--- src/rtl/display_ascii_sender.sv ---
// rtl/display_ascii_sender.sv - sends a 4-digit BCD value as an ASCII "dd:dd\r\n" frame to a UART
module display_ascii_sender #(
  parameter int AUTO_PERIOD = 100_000_000,
  parameter int ACK_TIMEOUT = 16
) (
  input  logic        clk,
  input  logic        rst,
  input  logic [15:0] i_display_data,
  input  logic        i_send,
  input  logic        i_auto_en,
  input  logic        i_tx_busy,
  output logic [7:0]  o_tx_data,
  output logic        o_tx_start,
  output logic        o_busy,
  output logic        o_frame_done,
  output logic        o_err
);

  localparam int AW = (AUTO_PERIOD > 1) ? $clog2(AUTO_PERIOD) : 1;
  localparam int TW = $clog2(ACK_TIMEOUT + 1);
  localparam logic [AW-1:0] AUTO_LAST = AW'(AUTO_PERIOD - 1);
  localparam logic [TW-1:0] ACK_LAST  = TW'(ACK_TIMEOUT - 1);
  localparam logic [2:0]    LAST_IDX  = 3'd6;

  typedef enum logic [1:0] {IDLE, START, WAIT_ACK, WAIT_DONE} state_t;

  state_t          state;
  logic [2:0]      idx;
  logic [15:0]     snap;
  logic            pending;
  logic [AW-1:0]   auto_cnt;
  logic [TW-1:0]   ack_cnt;
  logic            auto_tick;
  logic            new_req;

  // Non-decimal nibbles are shown as a dash so a bad value is visible on the terminal.
  function automatic logic [7:0] digit_ascii(input logic [3:0] d);
    return (d <= 4'd9) ? {4'h3, d} : 8'h2D;
  endfunction

  function automatic logic [7:0] frame_byte(input logic [15:0] data, input logic [2:0] i);
    case (i)
      3'd0:    return digit_ascii(data[15:12]);
      3'd1:    return digit_ascii(data[11:8]);
      3'd2:    return 8'h3A;
      3'd3:    return digit_ascii(data[7:4]);
      3'd4:    return digit_ascii(data[3:0]);
      3'd5:    return 8'h0D;
      3'd6:    return 8'h0A;
      default: return 8'h00;
    endcase
  endfunction

  assign auto_tick = i_auto_en && (auto_cnt == AUTO_LAST);
  assign new_req   = i_send || auto_tick;

  // Free-running period counter; disabling auto mode restarts the period from zero.
  always_ff @(posedge clk or posedge rst) begin
    if (rst) begin
      auto_cnt <= '0;
    end else if (!i_auto_en || auto_tick) begin
      auto_cnt <= '0;
    end else begin
      auto_cnt <= auto_cnt + 1'b1;
    end
  end

  // Frame sequencer: one START/WAIT_ACK/WAIT_DONE round trip per byte, all outputs registered.
  always_ff @(posedge clk or posedge rst) begin
    if (rst) begin
      state        <= IDLE;
      idx          <= '0;
      snap         <= '0;
      pending      <= 1'b0;
      ack_cnt      <= '0;
      o_tx_data    <= 8'h00;
      o_tx_start   <= 1'b0;
      o_busy       <= 1'b0;
      o_frame_done <= 1'b0;
      o_err        <= 1'b0;
    end else begin
      o_tx_start   <= 1'b0;
      o_frame_done <= 1'b0;
      o_err        <= 1'b0;
      // Requests during a frame collapse into a single follow-up frame.
      if (state != IDLE && new_req) begin
        pending <= 1'b1;
      end
      case (state)
        IDLE: begin
          if (new_req || pending) begin
            state      <= START;
            idx        <= '0;
            snap       <= i_display_data;
            o_tx_data  <= frame_byte(i_display_data, 3'd0);
            o_tx_start <= 1'b1;
            o_busy     <= 1'b1;
            pending    <= 1'b0;
          end
        end
        START: begin
          state   <= WAIT_ACK;
          ack_cnt <= '0;
        end
        WAIT_ACK: begin
          if (i_tx_busy) begin
            state <= WAIT_DONE;
          end else if (ack_cnt == ACK_LAST) begin
            state  <= IDLE;
            idx    <= '0;
            o_busy <= 1'b0;
            o_err  <= 1'b1;
          end else begin
            ack_cnt <= ack_cnt + 1'b1;
          end
        end
        WAIT_DONE: begin
          if (!i_tx_busy) begin
            if (idx == LAST_IDX) begin
              state        <= IDLE;
              idx          <= '0;
              o_busy       <= 1'b0;
              o_frame_done <= 1'b1;
            end else begin
              state      <= START;
              idx        <= idx + 3'd1;
              o_tx_data  <= frame_byte(snap, idx + 3'd1);
              o_tx_start <= 1'b1;
            end
          end
        end
        default: state <= IDLE;
      endcase
    end
  end

endmodule

--- config.mk ---
export PLATFORM = asap7
export DESIGN_NAME = display_ascii_sender
export DESIGN_NICKNAME = d
export VERILOG_FILES = /design/src/rtl/display_ascii_sender.sv
export SDC_FILE = /design/constraint.sdc
export NUM_CORES = 1
export LEC_CHECK = 0
export BUFFER_PORTS_ARGS = -buffer_cell BUFx2_ASAP7_75t_R
export CAP_MARGIN = 5
export CORE_ASPECT_RATIO = 0.8
export CORE_MARGIN = 1
export CORE_UTILIZATION = 35
export CORNER = TC
export CTS_CLUSTER_DIAMETER = 5
export DETAILED_ROUTE_END_ITERATION = 6
export PLACE_DENSITY = 0.54
export SLEW_MARGIN = 30
export SYNTH_ARGS = -nofsm -noshare
export SYNTH_HDL_FRONTEND = slang
export SYNTH_SLANG_ARGS = --single-unit
--- constraint.sdc ---
# times in ps, capacitances in fF
create_clock -name clk -period 310 [get_ports clk]
set_clock_uncertainty 15 [all_clocks]
set_input_delay 46.5 -clock clk [delete_from_list [all_inputs] [get_ports clk]]
set_output_delay 46.5 -clock clk [all_outputs]
set_load 10 [all_outputs]
==> reports/qor.yml, run 1 <==
critical_path:
  r2r_slack_ps: -2
  slowest_stage: "DFFASRHQNx1"
  crit_cells: 7
  arrival_ps: 344
  path_common_cell: "OR3x1"
  startpoint_type: "register"
  r2r_cells: 7
  endpoint_kind: "register"
  critPathKind: "register to register"
  crit_buf_inv: 2
  path_cells: "OR5x1, BUFx3, BUFx6f, OR3x1, OR3x1, NAND2x1, AND3x1"
  critPathRequiredTime_ps: 342
  crit_fanout: 5
  cpLargestDelayFamily: "simple AND/OR/NAND/NOR gates"
  r2r_end: "auto_cnt[10]"
  reg2reg_from: "auto_cnt[3]"
  slowest_delay_ps: 64
die:
  rows: 40
  dieArea_um2: 202
  ioPinCount: 33
  die_w_um: 15.6
  coreArea_um2: 147
  initial_utilization_pct: 35.4
  fp.dieH_um: 12.9
clocking:
  cts.clk_slew.worst_paths_ps: 23
  numCtsBuffers: 9
  clockBufferDepth: 2
  cts_max_level: 3
  cts.sinks: 64
  clkLatencyLatePin_ps: 64
  cts_tree: "done"
  cts-root-buf: "BUFx4"
drt:
  drt-initial-drc-count: 95
  dr.pass1.iters: 4
  num_vias: 4031
  wirelength_mm: 1.14
  routedWlPerCell_um: 1.86
  drc_errors: 0
  postRouteAntennaNets: 0
  avgViaCountPerCell: 6.58
power_and_ir_drop:
  p_switching_uw: 439
  power_density_nw_per_um2: 15900
  pwr-share-seq_pct: 30.8
  p_int_uw: 628
  power_leakage_uw: 0.0519
  pwr-share-clk_pct: 17.0
  p_comb_share_pct: 52.2
  switching_share_pct: 41.1
  vdd_drop_max_mv: 5.38
timing:
  period_minus_slack_ps: 312
  slew_violations: 0
  setup_viol: 7
  finalCritPeriodShare_pct: 101
  fin_ws_ps: -2.18
  whs_ps: 2.47
  worstMarginPinSlew_ps: 105
  timing.slew.headroom_pct: 67.3
  rsz0062_at_grt: "yes"
  max_freq_mhz: 3200
  hold_viol_final: 0
global_route:
  grt-ovfl-total: 0
  grt_max_degree: 44
  grt_pass1_wl_mm: 1.78
  grt_usage_pct: 6.92
  grt_pass1_vias: 3659
yosys:
  ys_seq_area_share_pct: 46.6
  syn_area_um2: 52.1
  synth.avg_cell_area_um2: 0.143
  synthTopCellsByArea: "DFFASRHQNx1 (47%), AO21x1 (6.2%), OA21x2 (5.1%), AND3x1 (4.2%), NAND2x1 (4.2%)"
  syn_inst: 364
  synthDistinctLibCells: 36
  netlist.top_cell.by_area: "DFFASRHQNx1"
  ys_seq_elements: 64
  yosysWarnings: 1
  synth_top_area_share_pct: 46.6
run_status:
  outcome: "finished, violations left"
  violations: "negative setup slack"
final_layout:
  seqCellArea_um2: 24.3
  multi_input_area_um2: 25.2
  final_util_pct: 45.8
  syn_to_final_growth_pct: 29.1
  final_nets: 549
  final_cell_mix: "DFFASRHQNx1 (64), TIEHIx1 (64), BUFx2 (51), INVx1 (42), BUFx3 (42)"
  fill_cells: 798
  diodes: 0
  drive_above_1_share_pct: 40.0
placement:
  pre_cts_slack_ps: -9.84
  hpwl_um: 798
  gp_congestion: 0.551
  port_buffers: 30
flow_run:
  cap_viol_max_count: 0
min_path:
  hold_path.class: "primary input to asynchronous set/reset pin"
## layer usage
metal | GRT usage (%) | routed length [um] | vias up
M1 | - | - | 1525
M2 | 17.2 | 508 | 2278
M3 | 12.4 | 519 | 192
M4 | 2.80 | 84 | 36
M5 | 1.82 | 28 | 0
M6 | 0 | 0 | 0
M7 | 0 | 0 | -
## worst reg2reg max path, delay by kind of cell (launching register included)
family	cells	stage delay [ps]
AND/OR/NAND/NOR	5	170
buffers and inverters	2	48
flip-flops	1	64
## area by class of cell
class	count	share of cell area, %
clock buffers	12	2.08
clock inverters	4	0.455
inverters	44	2.90
multi-input cells	240	37.5
flip-flops and latches	64	36.1
well taps	80	3.47
tie cells	66	4.29
repair buffers	103	13.3
## state kept, by name, indices dropped and copies added, names as in the netlist, 2 cells and up
| signal | count |
|---|---|
| ack_cnt | 5 |
| auto_cnt | 27 |
| idx | 3 |
| o_tx_data | 6 |
| snap | 16 |
| state | 2 |
## stage by stage
| stage | instance area [um2] | TNS (ps) | total power [uW] | instances |
|---|---|---|---|---|
| floorplan | 54.9 | -57.9 | 773 | 428 |
| global placement | 62.2 | -8.37 | 872 | 565 |
| detailed placement | 62.2 | -17.4 | 875 | 565 |
| CTS | 65.9 | -26.4 | 1060 | 605 |
| global route | 67.3 | -140 | 1110 | 613 |
| finish | 67.3 | -5.88 | 1070 | 613 |
## timing repair
item                                    in CTS  in global routing
hold buffers                                17                  3
hold endpoints to repair                    40                  3
endpoints found under the setup margin      24                 44
pin swaps                                    8                 12
setup buffers                                4                  2
gates cloned                                 3                  3
gates resized for setup                      4                 12
## power groups by stage
| stage | Clock, uW | Combinational (uW) | Sequential (uW) |
|---|---|---|---|
| after detailed placement | 0 | 540 | 334 |
| after CTS | 185 | 548 | 329 |
| after global placement | 0 | 537 | 334 |
| after global routing | 193 | 584 | 333 |
| final | 181 | 557 | 329 |
| after floorplan | 0 | 454 | 319 |
## how the worst max path moves through the flow
stage | start | end | slack, ps
finish | auto_cnt[3] | auto_cnt[10] | -2
global placement | auto_cnt[9] | auto_cnt[20] | -8
floorplan | auto_cnt[0] | auto_cnt[18] | -14
CTS | auto_cnt[3] | o_busy | -4
global route | auto_cnt[3] | auto_cnt[10] | -9
detailed placement | auto_cnt[9] | auto_cnt[20] | -10
## cells by family after synthesis
logic type	count (synthesis)	synth area share, %
simple gates	129	23.2
compound gates	102	21.8
flops	64	46.6
buf+inv	61	6.41
xor+xnor	6	1.85
other cells	2	0.168
## synthesized netlist by cell type
| cell type | n |
|---|---|
| AND2x2 | 18 |
| AND3x1 | 25 |
| AND3x2 | 4 |
| AND4x1 | 2 |
| AND5x1 | 2 |
| AO21x1 | 37 |
| AO221x1 | 5 |
| AO31x2 | 1 |
| AO32x1 | 3 |
| AO33x2 | 1 |
| AOI211x1 | 3 |
| AOI21x1 | 4 |
| BUFx2 | 14 |
| BUFx3 | 1 |
| BUFx6f | 2 |
| DFFASRHQNx1 | 64 |
| INVx1 | 43 |
| INVx2 | 1 |
| NAND2x1 | 25 |
| NOR2x1 | 8 |
| NOR3x1 | 3 |
| OA211x2 | 7 |
| OA21x2 | 26 |
| OA22x2 | 1 |
| OA31x2 | 4 |
| OAI21x1 | 10 |
| OR2x2 | 13 |
| OR2x4 | 3 |
| OR3x1 | 12 |
| OR4x1 | 4 |
| OR4x2 | 5 |
| OR5x1 | 5 |
| TIEHIx1 | 1 |
| TIELOx1 | 1 |
| XNOR2x2 | 2 |
| XOR2x2 | 4 |
No activity file was read; power rests on OpenSTA's default activity.
==> run 2: changes to the inputs <==
SKIP_LAST_GASP = 1   (was unset)
==> run 2 against run 1 <==
The run still ends with negative setup slack unresolved. Critical path depth unchanged. Via count stayed put. Final cell count stayed put. Worst hold slack unchanged. Wire length is the same. Sequential power barely moved. Clock power barely moved. Die area unchanged. First-iteration DRC count did not move. Fmax unchanged.
==> reports/qor.yml, run 2 (same netlist as run 1, synthesis figures left out) <==
die:
  die_w_um: 15.6
  rows: 40
  initial_utilization_pct: 35.4
  fp.dieH_um: 12.9
  ioPinCount: 33
  dieArea_um2: 202
  coreArea_um2: 147
placement:
  dpl_cell_area_um2: 62.2
  gp_congestion: 0.551
  hpwl_um: 798
  pre_cts_slack_ps: -9.84
  port_buffers: 30
critical_path:
  endpoint_kind: "register"
  crit_fanout: 5
  critPathKind: "register to register"
  slowest_stage: "DFFASRHQNx1"
  crit_buf_inv: 2
  path_cells: "OR5x1, BUFx3, BUFx6f, OR3x1, OR3x1, NAND2x1, AND3x1"
  path_common_cell: "OR3x1"
  arrival_ps: 344
  critPathRequiredTime_ps: 342
  cpLargestDelayFamily: "simple AND/OR/NAND/NOR gates"
  r2r_slack_ps: -2
  slowest_delay_ps: 64
  startpoint_type: "register"
clocking:
  cts.clk_slew.worst_paths_ps: 23
  clkLatencyLatePin_ps: 64
  numCtsBuffers: 9
  cts.sinks: 64
  cts_max_level: 3
  cts_tree: "done"
  clockBufferDepth: 2
  cts-root-buf: "BUFx4"
min_path:
  hold_path.class: "primary input to asynchronous set/reset pin"
run_status:
  violations: "negative setup slack"
  outcome: "finished, violations left"
global_route:
  grt_pass1_wl_mm: 1.78
  grt_pass1_vias: 3656
  grt_usage_pct: 6.92
  grt_max_degree: 44
  grt-ovfl-total: 0
drt:
  drt-initial-drc-count: 95
  wirelength_mm: 1.14
  routedWlPerCell_um: 1.86
  dr.pass1.iters: 4
  num_vias: 4031
  postRouteAntennaNets: 0
  drc_errors: 0
  avgViaCountPerCell: 6.58
final_layout:
  reg_top3: "auto_cnt (27), snap (16), o_tx_data (6)"
  largest_reg_flops: 27
  final_nets: 549
  drive_above_1_share_pct: 40.0
  regMostFlops: "auto_cnt"
  fill_cells: 798
  diodes: 0
  final_cell_mix: "DFFASRHQNx1 (64), TIEHIx1 (64), BUFx2 (51), INVx1 (42), BUFx3 (42)"
  post-route-cell-area_um2: 67.3
  final_util_pct: 45.8
  syn_to_final_growth_pct: 29.1
flow_run:
  cap_viol_max_count: 0
power_and_ir_drop:
  power_leakage_uw: 0.0519
  vdd_drop_max_mv: 5.38
  power_density_nw_per_um2: 15900
timing:
  setup_viol: 7
  hold_viol_final: 0
  max_freq_mhz: 3200
  period_minus_slack_ps: 312
  fin_ws_ps: -2.18
  timing.slew.headroom_pct: 67.3
  worstMarginPinSlew_ps: 105
  finalCritPeriodShare_pct: 101
  fin_setup_tns_ps: -5.88
  slew_violations: 0
  rsz0062_at_grt: "yes"
## run 2: cell counts in the layout (fill, tap and decap cells not counted)
Identical to the previous run, type by type.
## run 2: worst min-delay path, delay by kind of cell
family   cells  cell delay [ps]
buf+inv      3               71
## run 2: timing repair
item                       in CTS  in global routing
gates cloned                    3                  3
hold buffers                   17                  3
gates resized for setup         4                 12
hold endpoints to repair       40                  3
setup buffers                   4                  2
pin swaps                       7                 13
setup endpoints to repair      24                 44
## run 2: per-layer routing
layer | GRT usage, % | wire length (um)
M4 | 2.80 | 84
M6 | 0 | 0
M7 | 0 | 0
M5 | 1.82 | 28
M3 | 12.3 | 519
M2 | 17.2 | 508
## run 2: final timing paths
kind / from / cells past startpoint / end
setup / recovery: auto_cnt[3] / 7 / auto_cnt[10]
hold / removal: rst / 3 / snap[8]
setup reg to reg: auto_cnt[3] / 7 / auto_cnt[10]
hold reg to reg: auto_cnt[6] / 2 / auto_cnt[6]
max in group asynchronous: rst / 4 / auto_cnt[21]
min in group clk: i_display_data[1] / 3 / snap[1]
## run 2: metrics by stage
stage	hold WS (ps)	power (uW)	std cells
finish	2.47	1070	613
global route	0.444	1110	613
floorplan	33.1	773	428
detailed placement	55.6	875	565
global placement	54.6	872	565
CTS	2.37	1060	605
## run 2: area by class of cell
type	instances	area (um2)	area share (%)
inverter	44	1.95	2.90
clock buffer	12	1.40	2.08
timing repair buffer	103	8.92	13.3
multi-input combinational	240	25.2	37.5
tap	80	2.33	3.47
sequential	64	24.3	36.1
clock inverter	4	0.306	0.455
tie	66	2.89	4.29
## run 2: power breakdown
group	internal, uW	switching, uW	leakage (uW)
Sequential	276	52.8	0.0103
Clock	87.4	93.7	0.00209
Combinational	265	292	0.0395
Total	628	439	0.0519
==> run 3: changes to the inputs <==
CORE_MARGIN = unset   (was 1)
CORE_UTILIZATION = 54   (was 35)
PLACE_DENSITY = 0.77   (was 0.54)
SLEW_MARGIN = unset   (was 30)
==> run 3 against run 2 <==
The run still ends with negative setup slack unresolved. Final area decreased by 2.8%. First-iteration DRC count increased by 4.2%. Sequential share of layout area increased by 1.1 points. Total power decreased by 0.67%. Flip-flop and latch count unchanged. Clock-buffer cell count increased by 3. Worst hold slack got worse by 1.5 ps. Via count decreased by 2.4%. Register-to-register slack got worse by 3 ps. Wire length decreased by 10%. Clock power increased by 6%. Critical endpoint is now auto_cnt[13]. Largest cell class unchanged. Highest routed layer unchanged.
==> reports/qor.yml, run 3 (same netlist as run 1, synthesis figures left out) <==
clocking:
  cts.sinks: 64
  numCtsBuffers: 9
  cts_max_level: 3
  clkLatencyLatePin_ps: 62
  cts.clk_slew.worst_paths_ps: 20
  clockBufferDepth: 2
  cts_tree: "done"
  cts-root-buf: "BUFx4"
timing:
  period_minus_slack_ps: 315
  slew_violations: 0
  fin_setup_tns_ps: -23.5
  rsz0062_at_grt: "yes"
  timing.slew.headroom_pct: 67.8
  finalCritPeriodShare_pct: 102
  whs_ps: 1.02
  setup_viol: 8
  worstMarginPinSlew_ps: 103
  hold_viol_final: 0
  fin_ws_ps: -5.17
  max_freq_mhz: 3170
placement:
  hpwl_um: 729
  port_buffers: 30
  gp_congestion: 0.611
final_layout:
  final_nets: 537
  drive_above_1_share_pct: 38.4
  largest_reg_flops: 27
  reg_top3: "auto_cnt (27), snap (16), o_tx_data (6)"
  syn_to_final_growth_pct: 25.5
  regMostFlops: "auto_cnt"
  final_util_pct: 69.3
  fill_cells: 476
  diodes: 0
  final_cell_mix: "DFFASRHQNx1 (64), TIEHIx1 (64), BUFx2 (48), INVx1 (42), BUFx3 (41)"
critical_path:
  path_cells: "OR5x1, BUFx3, OR3x1, OA21x2, BUFx6f, AND2x2"
  crit_buf_inv: 2
  arrival_ps: 355
  crit_fanout: 8
  endpoint_kind: "register"
  slowest_stage: "OR5x1"
  cpLargestDelayFamily: "simple AND/OR/NAND/NOR gates"
  critPathRequiredTime_ps: 350
  slowest_delay_ps: 68
  startpoint_type: "register"
  critPathKind: "register to register"
die:
  initial_utilization_pct: 55.3
  die_w_um: 13.0
  ioPinCount: 33
  dieArea_um2: 140
  fp.dieH_um: 10.8
  coreArea_um2: 94.2
  rows: 32
global_route:
  grt_max_degree: 65
  grt_pass1_wl_mm: 1.62
  grt_usage_pct: 9.05
  grt-ovfl-total: 0
  grt_pass1_vias: 3452
power_and_ir_drop:
  power_leakage_uw: 0.0495
  switching_share_pct: 39.8
  power_density_nw_per_um2: 16200
  pwr-share-clk_pct: 18.1
  fin_total_pwr_uw: 1060
  p_comb_share_pct: 51.2
  p_int_uw: 638
  vdd_drop_max_mv: 8.96
  p_switching_uw: 422
  pwr-share-seq_pct: 30.7
drt:
  dr.pass1.iters: 3
  postRouteAntennaNets: 0
  avgViaCountPerCell: 6.73
  drc_errors: 0
  drt-initial-drc-count: 99
  num_vias: 3935
  wirelength_mm: 1.03
  routedWlPerCell_um: 1.75
run_status:
  violations: "negative setup slack"
  outcome: "finished, violations left"
min_path:
  hold_path.class: "primary input to asynchronous set/reset pin"
flow_run:
  cap_viol_max_count: 0
run 3: cell types whose count changed in the layout (fill, tap and decap cells not counted), sizes merged:
cell,before,now
AO31,2,1
OA21,27,26
INV,48,45
BUF,115,108
run 3: worst reg2reg max path: stages (launching register included):
cell	delay, ps
DFFASRHQNx1	65
OR5x1	68
BUFx3	29
OR3x1	37
OA21x2	43
BUFx6f	29
AND2x2	23
run 3: final timing paths:
check	start	end	slack [ps]	cells after the start
hold reg to reg	auto_cnt[6]	auto_cnt[6]	57	2
setup reg to reg	auto_cnt[0]	auto_cnt[13]	-5	6
max in group asynchronous	rst	ack_cnt[3]	245	3
hold / removal	rst	o_frame_done	1	3
setup / recovery	auto_cnt[0]	auto_cnt[13]	-5	6
min in group clk	i_display_data[0]	snap[0]	8	3
run 3: repair_timing:
item                                    CTS  global route
gates resized for setup                   1             4
endpoints found under the setup margin    5            39
pin swaps                                 4            12
hold buffers                             16             0
setup buffers                             2             9
gates cloned                              1             1
endpoints found under the hold margin    19             0
run 3: per-layer routing:
metal / global-route usage (%) / routed length (um) / part of all wire, %
M7: 0 / 0 / 0
M6: 0 / 0 / 0
M5: 2.35 / 24 / 2.3
M4: 3.13 / 145 / 14
M3: 16.2 / 464 / 45
M2: 23.0 / 390 / 38
run 3: through the flow:
step                setup slack, ps  cells  instance area [um2]
global route                  -12.4    585                 65.3
finish                        -5.17    585                 65.3
floorplan                     -13.5    428                 54.9
CTS                           -2.15    575                 64.3
global placement              -3.67    540                 60.9
detailed placement            -6.69    540                 60.9
run 3: layout make-up:
cell class	count	area (um2)	area share (%)
tie cells	66	2.89	4.42
inverters	44	1.95	2.99
clock inverters	1	0.0729	0.112
repair buffers	93	7.81	12.0
flip-flops and latches	64	24.3	37.1
well taps	64	1.87	2.86
multi-input cells	238	24.7	37.8
clock buffers	15	1.82	2.79
run 3: power groups by stage:
stage	clock network [uW]	logic, uW	registers [uW]
3_5_place_dp	0	524	331
6_report	192	543	325
2_1_floorplan	0	454	319
4_1_cts	194	530	325
3_3_place_gp	0	519	329
5_1_grt	201	565	329
